### src/rtl/fetch_pkg.sv
// Shared types and constants for the instruction fetch controller.
// Holds the FSM state encoding, queue entry layout and default parameters.
package fetch_pkg;

    typedef enum logic {
        ST_FETCH = 1'b0,
        ST_HALT  = 1'b1
    } state_t;

    typedef struct packed {
        logic [31:0] pc;
        logic [31:0] instr;
    } entry_t;

    localparam logic [31:0] DEFAULT_RESET_PC    = 32'h0000_0000;
    localparam logic [6:0]  DEFAULT_HALT_OPCODE = 7'b1111111;
    localparam logic [1:0]  QUEUE_DEPTH         = 2'd2;
    localparam logic [31:0] PC_ALIGN_MASK       = 32'hFFFF_FFFC;
    localparam logic [31:0] PC_STEP             = 32'd4;

    // True when the opcode field of a fetched word is the halt opcode.
    function automatic logic is_halt(input logic [6:0] opcode_field,
                                     input logic [6:0] halt_opcode);
        return (opcode_field == halt_opcode);
    endfunction

endpackage

### src/rtl/fetch_queue.sv
// Two-entry {pc, instr} queue between fetch and decode.
// Head is always entry 0; flush wins over push and pop.
module fetch_queue
    import fetch_pkg::*;
(
    input  logic       clk,
    input  logic       rst_n,
    input  logic       push,
    input  logic       pop,
    input  logic       flush,
    input  entry_t     push_entry,
    output logic [1:0] count,
    output entry_t     head
);

    entry_t     entry0_r;
    entry_t     entry1_r;
    logic [1:0] count_r;
    logic       pop_ok_s;
    logic       push_ok_s;

    assign pop_ok_s  = pop && (count_r != 2'd0);
    assign push_ok_s = push && ((count_r < QUEUE_DEPTH) || pop_ok_s);

    // Queue storage and occupancy; simultaneous push and pop keep count unchanged.
    always_ff @(posedge clk or negedge rst_n) begin
        if (!rst_n) begin
            entry0_r <= '0;
            entry1_r <= '0;
            count_r  <= 2'd0;
        end else if (flush) begin
            count_r <= 2'd0;
        end else begin
            case ({push_ok_s, pop_ok_s})
                2'b10: begin
                    if (count_r == 2'd0) begin
                        entry0_r <= push_entry;
                    end else begin
                        entry1_r <= push_entry;
                    end
                    count_r <= count_r + 2'd1;
                end
                2'b01: begin
                    entry0_r <= entry1_r;
                    count_r  <= count_r - 2'd1;
                end
                2'b11: begin
                    if (count_r == 2'd1) begin
                        entry0_r <= push_entry;
                    end else begin
                        entry0_r <= entry1_r;
                        entry1_r <= push_entry;
                    end
                end
                default: begin
                    count_r <= count_r;
                end
            endcase
        end
    end

    assign count = count_r;
    assign head  = entry0_r;

endmodule

### src/rtl/fetch_ctrl.sv
// Instruction fetch controller: sequential fetch into a two-entry queue,
// redirect handling and halt-on-opcode with drain to decode.
module fetch_ctrl
    import fetch_pkg::*;
#(
    parameter logic [31:0] RESET_PC    = DEFAULT_RESET_PC,
    parameter logic [6:0]  HALT_OPCODE = DEFAULT_HALT_OPCODE
)
(
    input  logic        clk,
    input  logic        rst_n,
    output logic [31:0] imem_addr,
    input  logic [31:0] imem_instr,
    input  logic        redirect_valid,
    input  logic [31:0] redirect_pc,
    input  logic        id_ready,
    output logic        if_valid,
    output logic [31:0] if_instr,
    output logic [31:0] if_pc,
    output logic        halted
);

    state_t      state_r;
    logic [31:0] fetch_pc_r;
    logic [1:0]  count_s;
    entry_t      head_s;
    entry_t      push_entry_s;
    logic        pop_s;
    logic        can_fetch_s;
    logic        halt_hit_s;
    logic        push_s;

    // Redirect overrides everything: no pop, no push, no halt detection.
    assign pop_s        = (count_s != 2'd0) && id_ready && !redirect_valid;
    assign can_fetch_s  = (state_r == ST_FETCH) && !redirect_valid &&
                          ((count_s < QUEUE_DEPTH) || pop_s);
    assign halt_hit_s   = can_fetch_s && is_halt(imem_instr[6:0], HALT_OPCODE);
    assign push_s       = can_fetch_s && !halt_hit_s;
    assign push_entry_s = '{pc: fetch_pc_r, instr: imem_instr};

    fetch_queue u_queue (
        .clk        (clk),
        .rst_n      (rst_n),
        .push       (push_s),
        .pop        (pop_s),
        .flush      (redirect_valid),
        .push_entry (push_entry_s),
        .count      (count_s),
        .head       (head_s)
    );

    // Fetch FSM and fetch PC; the halting word is left unfetched so fetch_pc holds on it.
    always_ff @(posedge clk or negedge rst_n) begin
        if (!rst_n) begin
            state_r    <= ST_FETCH;
            fetch_pc_r <= RESET_PC & PC_ALIGN_MASK;
        end else if (redirect_valid) begin
            state_r    <= ST_FETCH;
            fetch_pc_r <= redirect_pc & PC_ALIGN_MASK;
        end else begin
            case (state_r)
                ST_FETCH: begin
                    if (halt_hit_s) begin
                        state_r <= ST_HALT;
                    end else if (push_s) begin
                        fetch_pc_r <= fetch_pc_r + PC_STEP;
                    end else begin
                        fetch_pc_r <= fetch_pc_r;
                    end
                end
                ST_HALT: begin
                    state_r <= ST_HALT;
                end
                default: begin
                    state_r <= ST_FETCH;
                end
            endcase
        end
    end

    assign imem_addr = fetch_pc_r;
    assign if_valid  = (count_s != 2'd0);
    assign if_instr  = head_s.instr;
    assign if_pc     = head_s.pc;
    assign halted    = (state_r == ST_HALT) && (count_s == 2'd0);

endmodule

### config.mk
export PLATFORM = asap7
export DESIGN_NAME = fetch_ctrl
export DESIGN_NICKNAME = d
export VERILOG_FILES = /design/src/rtl/fetch_pkg.sv /design/src/rtl/fetch_queue.sv /design/src/rtl/fetch_ctrl.sv
export SDC_FILE = /design/constraint.sdc
export NUM_CORES = 1
export LEC_CHECK = 0
export ABC_AREA = 1
export ABC_CLOCK_PERIOD_IN_PS = 210
export BUFFER_PORTS_ARGS = -buffer_cell BUFx2_ASAP7_75t_R
export CAP_MARGIN = 10
export CORE_ASPECT_RATIO = 1.1
export CORE_UTILIZATION = 52
export CORNER = BC
export CTS_BUF_LIST = BUFx16f_ASAP7_75t_R
export DETAILED_ROUTE_END_ITERATION = 6
export GPL_ROUTABILITY_DRIVEN = 0
export PLACE_DENSITY = 0.87
export REMOVE_ABC_BUFFERS = 1
export SYNTH_ARGS = -nofsm -noshare
export SYNTH_HDL_FRONTEND = slang
export SYNTH_SLANG_ARGS = --single-unit
export TNS_END_PERCENT = 100
### constraint.sdc
# times in ps, capacitances in fF
create_clock -name clk -period 210 [get_ports clk]
set_input_delay 42 -clock clk [delete_from_list [all_inputs] [get_ports clk]]
set_output_delay 42 -clock clk [all_outputs]
set_load 10 [all_outputs]
## After elaboration in Yosys (flattened, before gate mapping)

Cells that the tools add are included.

| storage, ports and cells | value |
|---|---|
| bits in latches | 0 |
| register bits | 163 |
| output and inout port bits | 98 |
| word-level logic and storage cells | 60 |
| RAM bits | 0 |
| memory bits (read-only) | 0 |
| input port bits | 68 |
| memories | 0 |

| cells by class | value |
|---|---|
| equal/unequal tests | 10 |
| add/sub/neg operators | 3 |
| divide/modulo/power cells | 0 |
| multiplexer cells | 15 |
| reduce and logical (&&, ||, !) cells | 22 |
| shifts and indexed selects | 0 |
| $lt $le $gt $ge | 1 |
| bitwise gates (word level) | 2 |
| multipliers | 0 |

Operator list:

| operator | number |
|---|---|
| 2-to-1 mux 64 bit | 4 |
| one-hot mux 64 bit (3 select lines) | 1 |
| 2-to-1 mux 32 bit | 4 |
| one-hot mux 64 bit (2 select lines) | 1 |
| adder 32 x 3 -> 32 bit, second input constant | 1 |
| logical AND 1 bit | 9 |
| inequality test 2 bit, second input constant | 4 |
| == test 7 bit, second input constant | 1 |
| AND reduction 3 bit | 2 |
| nonzero test 2 bit | 3 |
| nonzero test 3 bit | 2 |
| == test 2 x 1 -> 1 bit, second input constant | 2 |
| == test 2 bit, second input constant | 2 |
| one-hot mux 2 bit (2 select lines) | 1 |
| AND reduction 4 bit | 1 |
| adder 2 x 1 -> 2 bit, second input constant | 1 |
| zero test 1 bit | 2 |
| zero test 2 bit | 1 |
| logical OR 1 bit | 2 |
| < comparator 2 bit, second input constant | 1 |
| 2-to-1 mux 1 bit | 2 |
| 2-to-1 mux 2 bit | 1 |
| inequality test 2 x 1 -> 1 bit, second input constant | 1 |
| NOT 1 bit | 2 |
| 2 further kinds | 2 |

## Depth between registers and ports, before layout

Gate-level depths: netlist (run 1).

| depth | value |
|---|---|
| word-level depth | 12 |
| depth in mapped cells | 10 |
| gate-level depth less buffers | 9 |

## Modules after synthesis

A second synthesis (run 1) with hierarchy kept.

| unflattened totals | value |
|---|---|
| cell total of the unflattened synthesis | 1280 |
| area total of the unflattened synthesis | 168.209 µm² |

By module, submodules not included:

| module | cells each | area an instance (µm²) | instances |
|---|---|---|---|
| fetch_queue | 961 | 129.675 | 1 |
| fetch_ctrl | 319 | 38.535 | 1 |

## Worst setup path after synthesis (run 1)

Ideal clock, no wire load.

| path | value |
|---|---|
| path kind | input to register |
| start point | input port redirect_valid |
| end point | register u_queue.entry0_r, in the netlist u_queue.head[0] |
| data required time | 194.8 ps |
| stages | 9 |
| arrival time | 207.6 ps |
| path slack | -12.9 ps |
| cells stage by stage | BUFx2 > AOI21x1 > AOI21x1 > INVx2 > NAND3x2 > OAI21x1 > BUFx12f > BUFx12f > AOI21x1 |

| between the ends | value |
|---|---|
| word-level cells in the longest chain between the ends | 11 |
| elaborated cells between the ends (all ways) | 19 |
| classes of those cells | eq/ne (4); mux (1); bitwise (1); reduce/logical (13) |

Ends and longest elaborated chain:

| what | RTL line | RTL |
|---|---|---|
| start, declared | fetch_ctrl.sv:14 | `input logic redirect_valid,` |
| zero test 1 bit | fetch_ctrl.sv:34, fetch_ctrl.sv:35 |  |
| logical AND 1 bit | fetch_ctrl.sv:34 | `assign pop_s = (count_s != 2'd0) && id_ready && !redirect_valid;` |
| logical OR 1 bit | fetch_ctrl.sv:36 | `((count_s < QUEUE_DEPTH) \|\| pop_s);` |
| logical AND 1 bit | fetch_ctrl.sv:35 | `assign can_fetch_s = (state_r == ST_FETCH) && !redirect_valid &&` |
| logical AND 1 bit | fetch_ctrl.sv:37 | `assign halt_hit_s = can_fetch_s && is_halt(imem_instr[6:0], HALT_OPCODE);` |
| zero test 1 bit | fetch_ctrl.sv:38 | `assign push_s = can_fetch_s && !halt_hit_s;` |
| logical AND 1 bit | fetch_ctrl.sv:38 |  |
| logical AND 1 bit | fetch_queue.sv:23 | `assign push_ok_s = push && ((count_r < QUEUE_DEPTH) \|\| pop_ok_s);` |
| == test 2 bit or == test 2 x 1 -> 1 bit (tied branches) | fetch_queue.sv:34 | `case ({push_ok_s, pop_ok_s})` |
| inequality test 2 x 1 -> 1 bit (no source line) or nonzero test 3 bit (tied branches) | - |  |
| AND reduction 3 bit (no source line) | - |  |
| end signal, assigned | fetch_queue.sv:37 | `entry0_r <= push_entry;` |
| end signal, assigned | fetch_queue.sv:44 | `entry0_r <= entry1_r;` |
| end signal, assigned | fetch_queue.sv:49 | `entry0_r <= push_entry;` |
| end, declared | fetch_queue.sv:16 | `entry_t entry0_r;` |

Several ways; a longest one is shown, not always the timed one.
A chain may end at the register's enable or synchronous reset.

## Worst setup path in the final report (run 1)

| path | value |
|---|---|
| start point | register u_queue.count_r[1] (netlist: u_queue.count[1]) |
| end point | register u_queue.entry0_r, in the netlist u_queue.head[8] |

| between the ends | value |
|---|---|
| word-level cells in the longest chain between the ends | 12 |
| elaborated cells between the ends (all ways) | 22 |
| classes of those cells | order compare (1); eq/ne (5); mux (2); reduce/logical (14) |

Ends and longest elaborated chain:

| what | RTL line | RTL |
|---|---|---|
| start, declared | fetch_queue.sv:18 | `logic [1:0] count_r;` |
| start signal, assigned | fetch_queue.sv:41 | `count_r <= count_r + 2'd1;` |
| start signal, assigned | fetch_queue.sv:45 | `count_r <= count_r - 2'd1;` |
| start signal, assigned | fetch_queue.sv:56 | `count_r <= count_r;` |
| nonzero test 2 bit | fetch_queue.sv:22, fetch_ctrl.sv:34 |  |
| logical AND 1 bit (2 in series) | fetch_ctrl.sv:34 |  |
| logical OR 1 bit | fetch_ctrl.sv:36 |  |
| logical AND 1 bit | fetch_ctrl.sv:35 |  |
| logical AND 1 bit | fetch_ctrl.sv:37 |  |
| zero test 1 bit | fetch_ctrl.sv:38 |  |
| logical AND 1 bit | fetch_ctrl.sv:38 |  |
| logical AND 1 bit | fetch_queue.sv:23 |  |
| == test 2 bit or == test 2 x 1 -> 1 bit (tied branches) | fetch_queue.sv:34 |  |
| inequality test 2 x 1 -> 1 bit (no source line) or nonzero test 3 bit (tied branches) | - |  |
| AND reduction 3 bit (no source line) | - |  |

Several ways; a longest one is shown, not always the timed one.

==> results of run 1 <==
-- worst max path at each step --
stage	start	to	cells past startpoint
2_1_floorplan	redirect_valid	u_queue.head[0]	5
3_3_place_gp	redirect_valid	imem_addr[26]	10
3_5_place_dp	redirect_valid	imem_addr[26]	10
4_1_cts	u_queue.count[1]	imem_addr[23]	10
5_1_grt	u_queue.count[1]	u_queue.head[0]	9
6_report	u_queue.count[1]	u_queue.head[8]	9
-- cells in the mapped netlist --
cell type	n	share of area, %
NAND3x2	1	0.22
BUFx3	12	0.79
OAI21x1	26	2.3
XOR2x2	4	0.48
AND3x1	6	0.39
AOI22x1	10	1.1
AND4x1	3	0.23
NAND3x1	8	0.97
NOR3x1	4	0.48
INVx1	109	3.6
NOR2x2	1	0.11
INVx2	2	0.088
XNOR2x2	2	0.24
AOI21x1	141	12
TIEHIx1	1	0.033
OR2x2	3	0.20
INVx3	1	0.055
OA21x2	68	5.2
OAI22x1	1	0.11
AND2x2	6	0.39
BUFx6f	6	0.66
TIELOx1	1	0.033
AO22x1	2	0.20
AO31x2	1	0.18
DFFASRHQNx1	157	45
BUFx2	33	1.8
NAND2x1	125	8.2
BUFx12f	7	1.4
OA211x2	4	0.35
NAND2x2	3	0.33
NOR2x1	182	12
AOI211x1	1	0.13
AO21x1	9	0.59
-- cells by family (layout without fill, tap and decap cells) --
group           count (synthesis)  count (layout)  share of synthesized area, %
flops                         157             157                         44.78
simple gates                  342             343                         23.53
xor+xnor                        6               6                        0.7240
compound gates                263             263                         22.53
other cells                     2             161                       0.06582
buf+inv                       170             442                         8.370
-- critical path, delay by kind of cell (launching register included) --
family / cells / cell delay (ps)
compound gates: 4 / 60
buf+inv: 3 / 53
flops: 1 / 50
simple gates: 2 / 22
-- placed cells by master (no fill, tap or decap), types with 3 or more instances in the layout --
cell type	n
AOI22x1	10
BUFx3	82
NAND2x2	12
AND4x1	3
INVx2	11
BUFx16f	17
TIEHIx1	157
NOR2x2	4
OAI21x1	26
BUFx6f	37
OA211x2	4
AND3x1	6
TIELOx1	4
BUFx12f	15
INVx1	103
NAND3x1	8
INVx5	8
OR2x2	3
DFFASRHQNx1	157
AND2x2	6
AO21x1	8
OA21x2	68
BUFx2	157
AOI21x1	141
XOR2x2	4
NAND2x1	116
BUFx4f	5
NOR3x1	4
NOR2x1	179
-- layer usage --
metal | wire [um] | vias up | share of wire (%) | GRT usage (%)
M1 | - | 3643 | - | -
M2 | 967 | 5358 | 34 | 23.05
M3 | 1501 | 636 | 52 | 22.54
M4 | 298 | 113 | 10 | 3.035
M5 | 111 | 0 | 3.9 | 3.205
M6 | 0 | 0 | 0 | 0
M7 | 0 | - | 0 | 0
-- metrics by stage --
step,hold slack (ps),setup TNS (ps)
global placement,47.37,-315.6
finish,5.123,-1.520
global route,3.323,-215.6
detailed placement,47.50,-536.5
CTS,0.8520,0
floorplan,25.10,-35298
-- repair_timing --
| item | 4_1_cts | 5_1_grt |
|---|---|---|
| endpoints found under the hold margin | 0 | 1 |
| setup buffers | 2 | 23 |
| gates resized for setup | 7 | 65 |
| hold buffers | 0 | 1 |
| gates cloned | 0 | 6 |
| pin swaps | 2 | 8 |
| endpoints found under the setup margin | 77 | 117 |
-- registers in the layout (all words and copies together) (netlist names) --
name / count
u_queue.entry1_r: 62
u_queue.head: 62
imem_addr: 30
u_queue.count: 2
state_r: 1
-- power by group --
part | total (uW) | leakage (uW) | switching [uW] | internal (uW)
clock | 1340 | 0.00658 | 555 | 784
sequential | 2230 | 0.0191 | 336 | 1890
combinational | 4400 | 0.0673 | 2720 | 1690
-- final cells by class --
| type | count | area [sq um] | share of cell area, % |
|---|---|---|---|
| clock buffers | 17 | 5.453 | 3.130 |
| clock inverters | 15 | 1.779 | 1.021 |
| inverters | 112 | 5.059 | 2.904 |
| multi-input cells | 612 | 63.07 | 36.20 |
| flip-flops and latches | 157 | 59.52 | 34.16 |
| well taps | 122 | 3.558 | 2.042 |
| tie cells | 161 | 7.042 | 4.042 |
| repair buffers | 298 | 28.74 | 16.50 |
==> results by group, run 1 <==
Status
  • Outcome: complete, but fails checks
  • Failing checks: setup timing

Worst setup path
  • Worst path most repeated cell: AOI21x1
  • CP Max Fanout: 13
  • Worst EP required: 242 ps
  • Cells on worst reg2reg path: 9
  • Crit-path cells: AOI21x1, BUFx3, NAND2x1, AO21x2, BUFx6f, BUFx12f, NOR2x1, AOI21x1, AOI21x1
  • Slowest stage cell, crit path: DFFASRHQNx1
  • Setup crit end kind: flip-flop
  • Flop2flop setup slack: -0.6 ps
  • RR Startpoint: u_queue.count[1]
  • Crit Path Class: reg -> reg
  • WP data arrival: ~240 ps
  • CP Launch Type: flip-flop
  • FF-to-FF End: u_queue.head[8]
  • CP peak stage delay: 50 ps

Worst hold path
  • WHS Path Cells: 3
  • Hold Path Origin: redirect_pc[26]
  • Hold WC Path Type: in -> reg
  • Worst Hold Endpoint: imem_addr[26]

Timing
  • Final Slew Violations: 0
  • Final worst setup slack: -0.6178 ps
  • Final setup viols: 5
  • RSZ-0062 raised after global routing: yes
  • Slew @ Worst Pin: 84.46 ps
  • Fin. Hold Viols: 0
  • Tmin final: 210.6 ps
  • Period utilisation layout: 100.3%
  • Setup Skew: 5.551 ps
  • Slew HR: 73.61%
  • Maximum clock frequency: around 4700 MHz

Layout
  • Non-filler cells, final: 1494
  • Share of post-route cells with drive strength above 1: between 30% and 40%
  • ANT cells: 0
  • Final #Nets: 1427
  • Fill cells: 1185
  • Final instance area: 174.2 sq um
  • Utilization after layout: 69.71%
  • Area growth, synth to finish: 31.08%

Global route
  • GRT Overall Usage: 10.61%
  • Gr ovfl total: 0
  • First-pass GRT wire length: 4453 um
  • Vias in the first global route: 9200
  • Largest net degree at the start of global routing: 32

Drt
  • Total Routed Length: approximately 2900 um
  • DR DRC count: 0
  • Drt pass-1 iters: 4
  • Iteration-0 DRC Markers: between 100 and 150
  • Vias: 9750
  • Via-to-Cell Ratio: 6.526
  • Wire length per cell: 1.926 um
  • Post-route antenna net violation count: 0

Yosys
  • Mapped Cells: 940
  • Netlist Area Pre-Place: between 100 and 150 sq um
  • Cell variety after synth: 33
  • Mapped Avg Cell Area: 0.1414 sq um
  • Yosys reg bits: 157
  • Ys Warns: 1
  • Seq/Total Area, Yosys: 44.78%

Placement
  • DP HPWL: 2122 um
  • PortBufs: about 160
  • Dpl cells: 1430
  • Dpl ws: -11.15 ps
  • Cell Area, Placed: ~160 sq um

Die
  • Top Ports: between 150 and 200
  • Die X: around 17 um
  • Rows: a little over 60
  • Die area: about 320 sq um
  • Core area: 249.9 sq um
  • Die height: 18.77 um
  • Initial Util: 53.18%

Power
  • Leakage power: 0.09304 uW
  • Total Power: 7972 uW
  • Peak VDD IR: around 21 mV
  • PwrDens: 45760 nW/um^2

Job
  • Max-cap viol count: 0

Clock network
  • Sink Count: 157
  • CTS Buffer Depth: 2
  • TritonCTS clock tree: built
  • Total CTS buffers: 17
  • Worst-skew pair later-pin latency: 49 ps
  • H-tree depth: 4
  • Root buf cell: BUFx16f
  • CTS clk-pin slew, worst paths: 11 ps
(Power assumes the default switching activity.)
==> inputs of run 2 (changes only) <==
--- a/config.mk
+++ b/config.mk
@@ -16,7 +16,6 @@
 export DETAILED_ROUTE_END_ITERATION = 6
 export GPL_ROUTABILITY_DRIVEN = 0
 export PLACE_DENSITY = 0.87
-export REMOVE_ABC_BUFFERS = 1
 export SYNTH_ARGS = -nofsm -noshare
 export SYNTH_HDL_FRONTEND = slang
 export SYNTH_SLANG_ARGS = --single-unit
==> run 2 against run 1 <==
The run still ends with setup timing unresolved. Die area stayed put. Sequential power hardly changed. Worst setup slack worse by 4.5 ps. Routed wire length is 3.7% higher. First-iteration DRC count is 1.3% lower. Cell count is 0.33% higher. Critical path type unchanged. Largest power group unchanged. Highest routed layer unchanged.
==> results by group, run 2 (synthesis results as in run 1) <==
Drt
  • Via-to-Cell Ratio: 6.613 (was 6.526)
  • Vias: 9913 (was 9750)
  • Post-route antenna net violation count: 0 (unchanged)
  • Total length of routed M4 wires: 353 um (was 298 um)
  • M2 WL: 977 um (was 967 um)
  • Wire length per cell: 1.991 um (was 1.926 um)
  • DR DRC count: 0 (unchanged)
  • Drt pass-1 iters: 4 (unchanged)
  • Iteration-0 DRC Markers: 147 (was 149)
  • DR WL M3: 1557 um (was 1501 um)
  • Total Routed Length: 2984 um (was 2878 um)

Worst setup path
  • Worst EP required: 239 ps (was 242 ps)
  • CP Launch Type: flip-flop (unchanged)
  • RR Startpoint: u_queue.count[1] (unchanged)
  • Critical Path Source: u_queue.count[1] (unchanged)
  • Crit Path Class: reg -> reg (unchanged)
  • FF-to-FF End: u_queue.entry1_r[22] (was u_queue.head[8])
  • Slowest stage cell, crit path: DFFASRHQNx1 (unchanged)
  • CP delay by family, top: buffers and inverters (was compound AO/OA/AOI/OAI gates)
  • Flop2flop setup slack: -5 ps (was -0.6 ps)
  • Setup crit end kind: flip-flop (unchanged)
  • CP Max Fanout: 9 (was 13)
  • Cells on worst reg2reg path: 8 (was 9)
  • Crit-path cells: BUFx6f, INVx1, NOR2x1, AO21x2, OR2x6, BUFx12f, NAND2x1, OA21x2 (was AOI21x1, BUFx3, NAND2x1, AO21x2, BUFx6f, BUFx12f, NOR2x1, AOI21x1, AOI21x1)
  • CP peak stage delay: 49 ps (was 50 ps)
  • WP data arrival: 244 ps (was 243 ps)
  • Worst path bufs/invs: 3 (unchanged)

Global route
  • Gr ovfl total: 0 (unchanged)
  • GRT Overall Usage: 10.55% (was 10.61%)
  • First-pass GRT wire length: 4439 um (was 4453 um)
  • Vias in the first global route: 8914 (was 9200)
  • Largest net degree at the start of global routing: 38 (was 32)

Clock network
  • CTS Buffer Depth: 2 (unchanged)
  • H-tree depth: 4 (unchanged)
  • TritonCTS clock tree: built (unchanged)
  • Worst-skew pair later-pin latency: 51 ps (was 49 ps)
  • Total CTS buffers: 17 (unchanged)
  • CTS clk-pin slew, worst paths: 12 ps (was 11 ps)
  • Sink Count: 157 (unchanged)
  • Root buf cell: BUFx16f (unchanged)

Placement
  • Cell Area, Placed: 159.2 sq um (was 160.5 sq um)
  • Dpl cells: 1416 (was 1430)
  • PortBufs: 159 (unchanged)
  • DP HPWL: 2096 um (was 2122 um)

Job
  • Max-cap viol count: 0 (unchanged)

Power
  • Total Power: 8007 uW (was 7972 uW)
  • Leakage power: 0.09611 uW (was 0.09304 uW)
  • Peak VDD IR: 19.09 mV (was 20.74 mV)
  • PwrDens: 45540 nW/um^2 (was 45760 nW/um^2)

Timing
  • Final worst setup slack: -5.145 ps (was -0.6178 ps)
  • RSZ-0062 raised after global routing: yes (unchanged)
  • Maximum clock frequency: 4648 MHz (was 4748 MHz)
  • Slew @ Worst Pin: 100.3 ps (was 84.46 ps)
  • Tmin final: 215.1 ps (was 210.6 ps)
  • Final Slew Violations: 0 (unchanged)
  • Period utilisation layout: 102.4% (was 100.3%)
  • Fin. Hold Viols: 0 (unchanged)
  • Slew HR: 68.65% (was 73.61%)
  • Final setup viols: 58 (was 5)
  • TNS Setup: -119.2 ps (was -1.520 ps)
  • Setup Skew: 8.375 ps (was 5.551 ps)

Die
  • Die height: 18.77 um (unchanged)
  • Die X: 17.24 um (unchanged)
  • Rows: 61 (unchanged)
  • Top Ports: 166 (unchanged)
  • Core area: 249.9 sq um (unchanged)
  • Initial Util: 53.18% (unchanged)
  • Die area: 323.6 sq um (unchanged)

Status
  • Failing checks: setup timing (unchanged)
  • Outcome: complete, but fails checks (unchanged)

Layout
  • Most frequent cells in the layout: NOR2x1, BUFx2, DFFASRHQNx1, TIEHIx1, AOI21x1 (unchanged)
  • Final #Nets: 1432 (was 1427)
  • Utilization after layout: 70.35% (was 69.71%)
  • Share of post-route cells with drive strength above 1: 34.06% (was 32.51%)
  • Area growth, synth to finish: 32.28% (was 31.08%)
  • Non-filler cells, final: 1499 (was 1494)
  • ANT cells: 0 (unchanged)
  • Final instance area: 175.8 sq um (was 174.2 sq um)
  • Commonest non-fill, non-tap cell in the layout: NOR2x1 (unchanged)

Worst hold path
  • Worst Hold Endpoint: imem_addr[28] (was imem_addr[26])
  • WHS Path Cells: 3 (unchanged)
  • Hold WC Path Type: in -> reg (unchanged)
  • Hold Path Origin: redirect_pc[28] (was redirect_pc[26])
[run 2: cell types whose count changed in the layout (fill, tap and decap cells not counted), moves of 4 or more]
cell,change
INVx3,+4
BUFx4f,+5
NAND2x1,-6
INVx2,+5
BUFx12f,+7
BUFx2,+5
INVx5,-7
NOR2x2,+9
NAND2x2,+6
BUFx3,-8
BUFx6f,-8
NOR2x1,-9
[run 2: worst max path at each step]
stage,end,slack [ps],depth (start not counted)
2_1_floorplan,u_queue.head[0],-13,9
3_3_place_gp,imem_addr[23],-11,11
3_5_place_dp,imem_addr[28],-13,11
4_1_cts,u_queue.head[9],-0.3,9
5_1_grt,u_queue.head[22],-9,9
6_report,u_queue.entry1_r[22],-5,8
[run 2: power by group]
part	internal [uW]	switching (uW)	total (uW)
Sequential	1890	350	2240
Clock	769	504	1270
Combinational	1720	2770	4490
[run 2: final cells by class]
class | instances | area, sq um
flip-flops and latches | 157 | 59.52
well taps | 122 | 3.558
inverters | 112 | 5.118
clock inverters | 15 | 1.035
multi-input cells | 613 | 64.14
fillers | 1113 | 74.10
repair buffers | 302 | 29.96
tie cells | 161 | 7.042
clock buffers | 17 | 5.453
[run 2: metrics by stage]
stage	hold WS (ps)	worst slack, ps
6_report	4.711	-5.145
3_5_place_dp	47.33	-12.61
5_1_grt	2.280	-8.535
2_1_floorplan	25.10	-12.88
3_3_place_gp	47.39	-10.62
4_1_cts	0.003067	-0.2602
[run 2: repair_timing]
action | 4_1_cts | 5_1_grt
gates cloned | 1 | 13
gates resized for setup | 40 | 70
endpoints found under the hold margin | 16 | 0
hold buffers | 10 | 0
endpoints found under the setup margin | 71 | 96
pin swaps | 3 | 3
setup buffers | 6 | 21
[run 2: layer usage]
metal / vias up / track usage (%) / part of all wire [%]
M7: - / 0 / 0
M1: 3654 / - / -
M2: 5356 / 23.41 / 33
M3: 784 / 22.33 / 52
M4: 119 / 3.071 / 12
M6: 0 / 0 / 0
M5: 0 / 2.724 / 3.2
[run 2: worst min-delay path: stages]
cell and delay, ps:
BUFx2 11, NAND2x1 7, NAND3x1 7
==> inputs of run 3 (changes only) <==
--- a/config.mk
+++ b/config.mk
@@ -6,14 +6,15 @@
 export NUM_CORES = 1
 export LEC_CHECK = 0
 export ABC_AREA = 1
-export ABC_CLOCK_PERIOD_IN_PS = 210
-export BUFFER_PORTS_ARGS = -buffer_cell BUFx2_ASAP7_75t_R
+export ABC_CLOCK_PERIOD_IN_PS = 269
 export CAP_MARGIN = 10
 export CORE_ASPECT_RATIO = 1.1
-export CORE_UTILIZATION = 52
+export CORE_MARGIN = 0.5
+export CORE_UTILIZATION = 60
 export CORNER = BC
 export CTS_BUF_LIST = BUFx16f_ASAP7_75t_R
 export DETAILED_ROUTE_END_ITERATION = 6
+export DONT_BUFFER_PORTS = 1
 export GPL_ROUTABILITY_DRIVEN = 0
 export PLACE_DENSITY = 0.87
 export SYNTH_ARGS = -nofsm -noshare
==> constraint.sdc (replaced) <==
# times in ps, capacitances in fF
create_clock -name clk -period 269 [get_ports clk]
set_input_delay 53.8 -clock clk [delete_from_list [all_inputs] [get_ports clk]]
set_output_delay 53.8 -clock clk [all_outputs]
set_load 10 [all_outputs]
==> run 3 against run 2 <==
The flow now finishes without violations. Largest cell class unchanged. Sequential cell count unchanged. First-iteration DRC count rose by 19%. Global-route usage is 1.2 points higher. Via count shrank 16%. Cell count is 18% lower. Maximum frequency decreased by 9.4%.
==> results by group, run 3 (synthesis results as in run 1) <==
Timing
  • Slew @ Worst Pin: 290.3 ps (was 100.3 ps)
  • RSZ-0062 raised after global routing: no (was yes)
  • Tmin final: 237.4 ps (was 215.1 ps)
  • TNS Setup: 0 ps (was -119.2 ps)
  • Final setup viols: 0 (was 58)
  • Hold WS: 5.011 ps (was 4.711 ps)
  • Fin. Hold Viols: 0 (unchanged)
  • Period utilisation layout: 88.24% (was 102.4%)
  • Final Slew Violations: 0 (unchanged)
  • Slew HR: 9.288% (was 68.65%)
  • Setup Skew: 4.732 ps (was 8.375 ps)
  • Maximum clock frequency: 4213 MHz (was 4648 MHz)

Layout
  • Final instance area: 148.3 sq um (was 175.8 sq um)
  • Most frequent cells in the layout: NOR2x1, DFFASRHQNx1, TIEHIx1 (was NOR2x1, BUFx2, DFFASRHQNx1, TIEHIx1, AOI21x1)
  • Share of post-route cells with drive strength above 1: 15.08% (was 34.06%)
  • Area growth, synth to finish: 11.58% (was 32.28%)
  • Fill cells: 1116 (was 1113)
  • ANT cells: 0 (unchanged)
  • Final #Nets: 1169 (was 1432)
  • Commonest non-fill, non-tap cell in the layout: NOR2x1 (unchanged)

Drt
  • Drt pass-1 iters: 4 (unchanged)
  • DR DRC count: 0 (unchanged)
  • Wire length per cell: 1.923 um (was 1.991 um)
  • Via-to-Cell Ratio: 6.759 (was 6.613)
  • Vias: 8300 (was 9913)
  • Total Routed Length: 2361 um (was 2984 um)
  • Post-route antenna net violation count: 0 (unchanged)
  • DR WL M3: 1170 um (was 1557 um)
  • Iteration-0 DRC Markers: 175 (was 147)
  • M2 WL: 830 um (was 977 um)
  • Total length of routed M4 wires: 271 um (was 353 um)

Power
  • Comb pwr share: 49.7% (was 56.1%)
  • P_int: 2878 uW (was 4382 uW)
  • Sw frac: 47.26% (was 45.28%)
  • Clock Power Share: 18.5% (was 15.9%)
  • Total Power: 5456 uW (was 8007 uW)
  • Sequential power share: 31.8% (was 28.0%)
  • Peak VDD IR: 9.884 mV (was 19.09 mV)
  • PwrDens: 36790 nW/um^2 (was 45540 nW/um^2)
  • Sw Pwr: 2578 uW (was 3626 uW)
  • Leakage power: 0.06917 uW (was 0.09611 uW)

Worst setup path
  • Crit-path cells: NOR2x2, NAND2x1, NOR2x1, NAND2x1, INVx3, NAND2x1, NOR2x1, OAI21x1, NAND3x1 (was BUFx6f, INVx1, NOR2x1, AO21x2, OR2x6, BUFx12f, NAND2x1, OA21x2)
  • Worst path most repeated cell: NAND2x1
  • CP delay by family, top: simple AND/OR/NAND/NOR gates (was buffers and inverters)
  • Worst path bufs/invs: 1 (was 3)
  • Worst EP required: 308 ps (was 239 ps)
  • CP peak stage delay: 53 ps (was 49 ps)
  • CP Max Fanout: 6 (was 9)
  • Slowest stage cell, crit path: DFFASRHQNx1 (unchanged)
  • Setup crit end kind: flip-flop (unchanged)
  • Crit Path Class: reg -> reg (unchanged)
  • CP Launch Type: flip-flop (unchanged)
  • WP data arrival: 277 ps (was 244 ps)

Worst hold path
  • Hold WC Path Type: in -> async (was in -> reg)

Global route
  • Vias in the first global route: 7595 (was 8914)
  • Gr ovfl total: 0 (unchanged)
  • Largest net degree at the start of global routing: 100 (was 38)
  • First-pass GRT wire length: 3809 um (was 4439 um)
  • GRT Overall Usage: 11.72% (was 10.55%)

Clock network
  • Total CTS buffers: 17 (unchanged)
  • CTS clk-pin slew, worst paths: 12 ps (about the same)
  • Worst-skew pair later-pin latency: 47 ps (was 51 ps)
  • Sink Count: 157 (unchanged)
  • TritonCTS clock tree: built (unchanged)
  • CTS Buffer Depth: 2 (unchanged)
  • H-tree depth: 4 (unchanged)
  • Root buf cell: BUFx16f (unchanged)
  • Post-CTS Resized: 0 (was 40)

Die
  • Die area: 252.3 sq um (was 323.6 sq um)
  • Core area: 217.7 sq um (was 249.9 sq um)
  • Top Ports: 166 (unchanged)
  • Die height: 16.61 um (was 18.77 um)
  • Initial Util: 61.04% (was 53.18%)
  • Rows: 57 (was 61)
  • Die X: 15.19 um (was 17.24 um)

Placement
  • PortBufs: 0 (was 159)
  • Cell Area, Placed: 141.1 sq um (was 159.2 sq um)
  • DP HPWL: 1695 um (was 2096 um)

Job
  • Max-cap viol count: 0 (unchanged)

Status
  • Outcome: finished clean (was complete, but fails checks)
run 3: final timing paths:
path / from / end / slack, ps / depth (start not counted)
setup / recovery: imem_addr[3] / imem_addr[23] / 32 / 9
hold / removal: rst_n / u_queue.entry1_r[28] / 5 / 0
setup reg to reg: imem_addr[3] / imem_addr[23] / 32 / 9
hold reg to reg: u_queue.entry1_r[23] / u_queue.entry1_r[23] / 50 / 2
max in group asynchronous: rst_n / u_queue.entry1_r[41] / 175 / 1
min in group clk: redirect_pc[3] / imem_addr[3] / 6 / 2
run 3: per-stage QoR:
stage               std cells  setup slack, ps  util, %
floorplan                1099            34.32        -
global placement         1194            33.28    64.81
CTS                      1228            35.82    68.11
detailed placement       1194            32.44    64.81
global route             1228            26.53    68.11
finish                   1228            31.65    68.11
run 3: worst reg2reg max path, stage delays in order, from the launching register on:
cell	delay, ps
DFFASRHQNx1	53
NOR2x2	18
NAND2x1	26
NOR2x1	24
NAND2x1	33
INVx3	18
NAND2x1	24
NOR2x1	13
OAI21x1	13
NAND3x1	8
run 3: routing by layer:
layer	global-route usage (%)	part of all wire, %	vias up
M3	23.17	50	535
M5	3.057	3.7	0
M4	3.272	11	110
M2	28.45	35	4529
M1	-	-	3126
M7	0	0	-
M6	0	0	0
run 3: timing repair:
item	in CTS	in global routing
hold buffers	2	0
setup buffers	0	0
hold endpoints to repair	54	0
run 3: area by class of cell:
cell class | instances | area, sq um | area share, %
Tap cell | 114 | 3.324 | 2.241
Clock buffer | 17 | 5.453 | 3.677
Inverter | 112 | 4.957 | 3.343
Tie cell | 161 | 7.042 | 4.748
Sequential cell | 157 | 59.52 | 40.13
Timing Repair Buffer | 41 | 4.199 | 2.831
Multi-Input combinational cell | 611 | 62.23 | 41.96
Clock inverter | 15 | 1.589 | 1.072
run 3: power by group through the flow:
stage | Combinational, uW | Sequential, uW | Clock [uW]
3_3_place_gp | 2680 | 1740 | 0
6_report | 2710 | 1730 | 1010
3_5_place_dp | 2700 | 1750 | 0
4_1_cts | 2720 | 1730 | 1020
5_1_grt | 2810 | 1750 | 1050
2_1_floorplan | 2610 | 1720 | 0
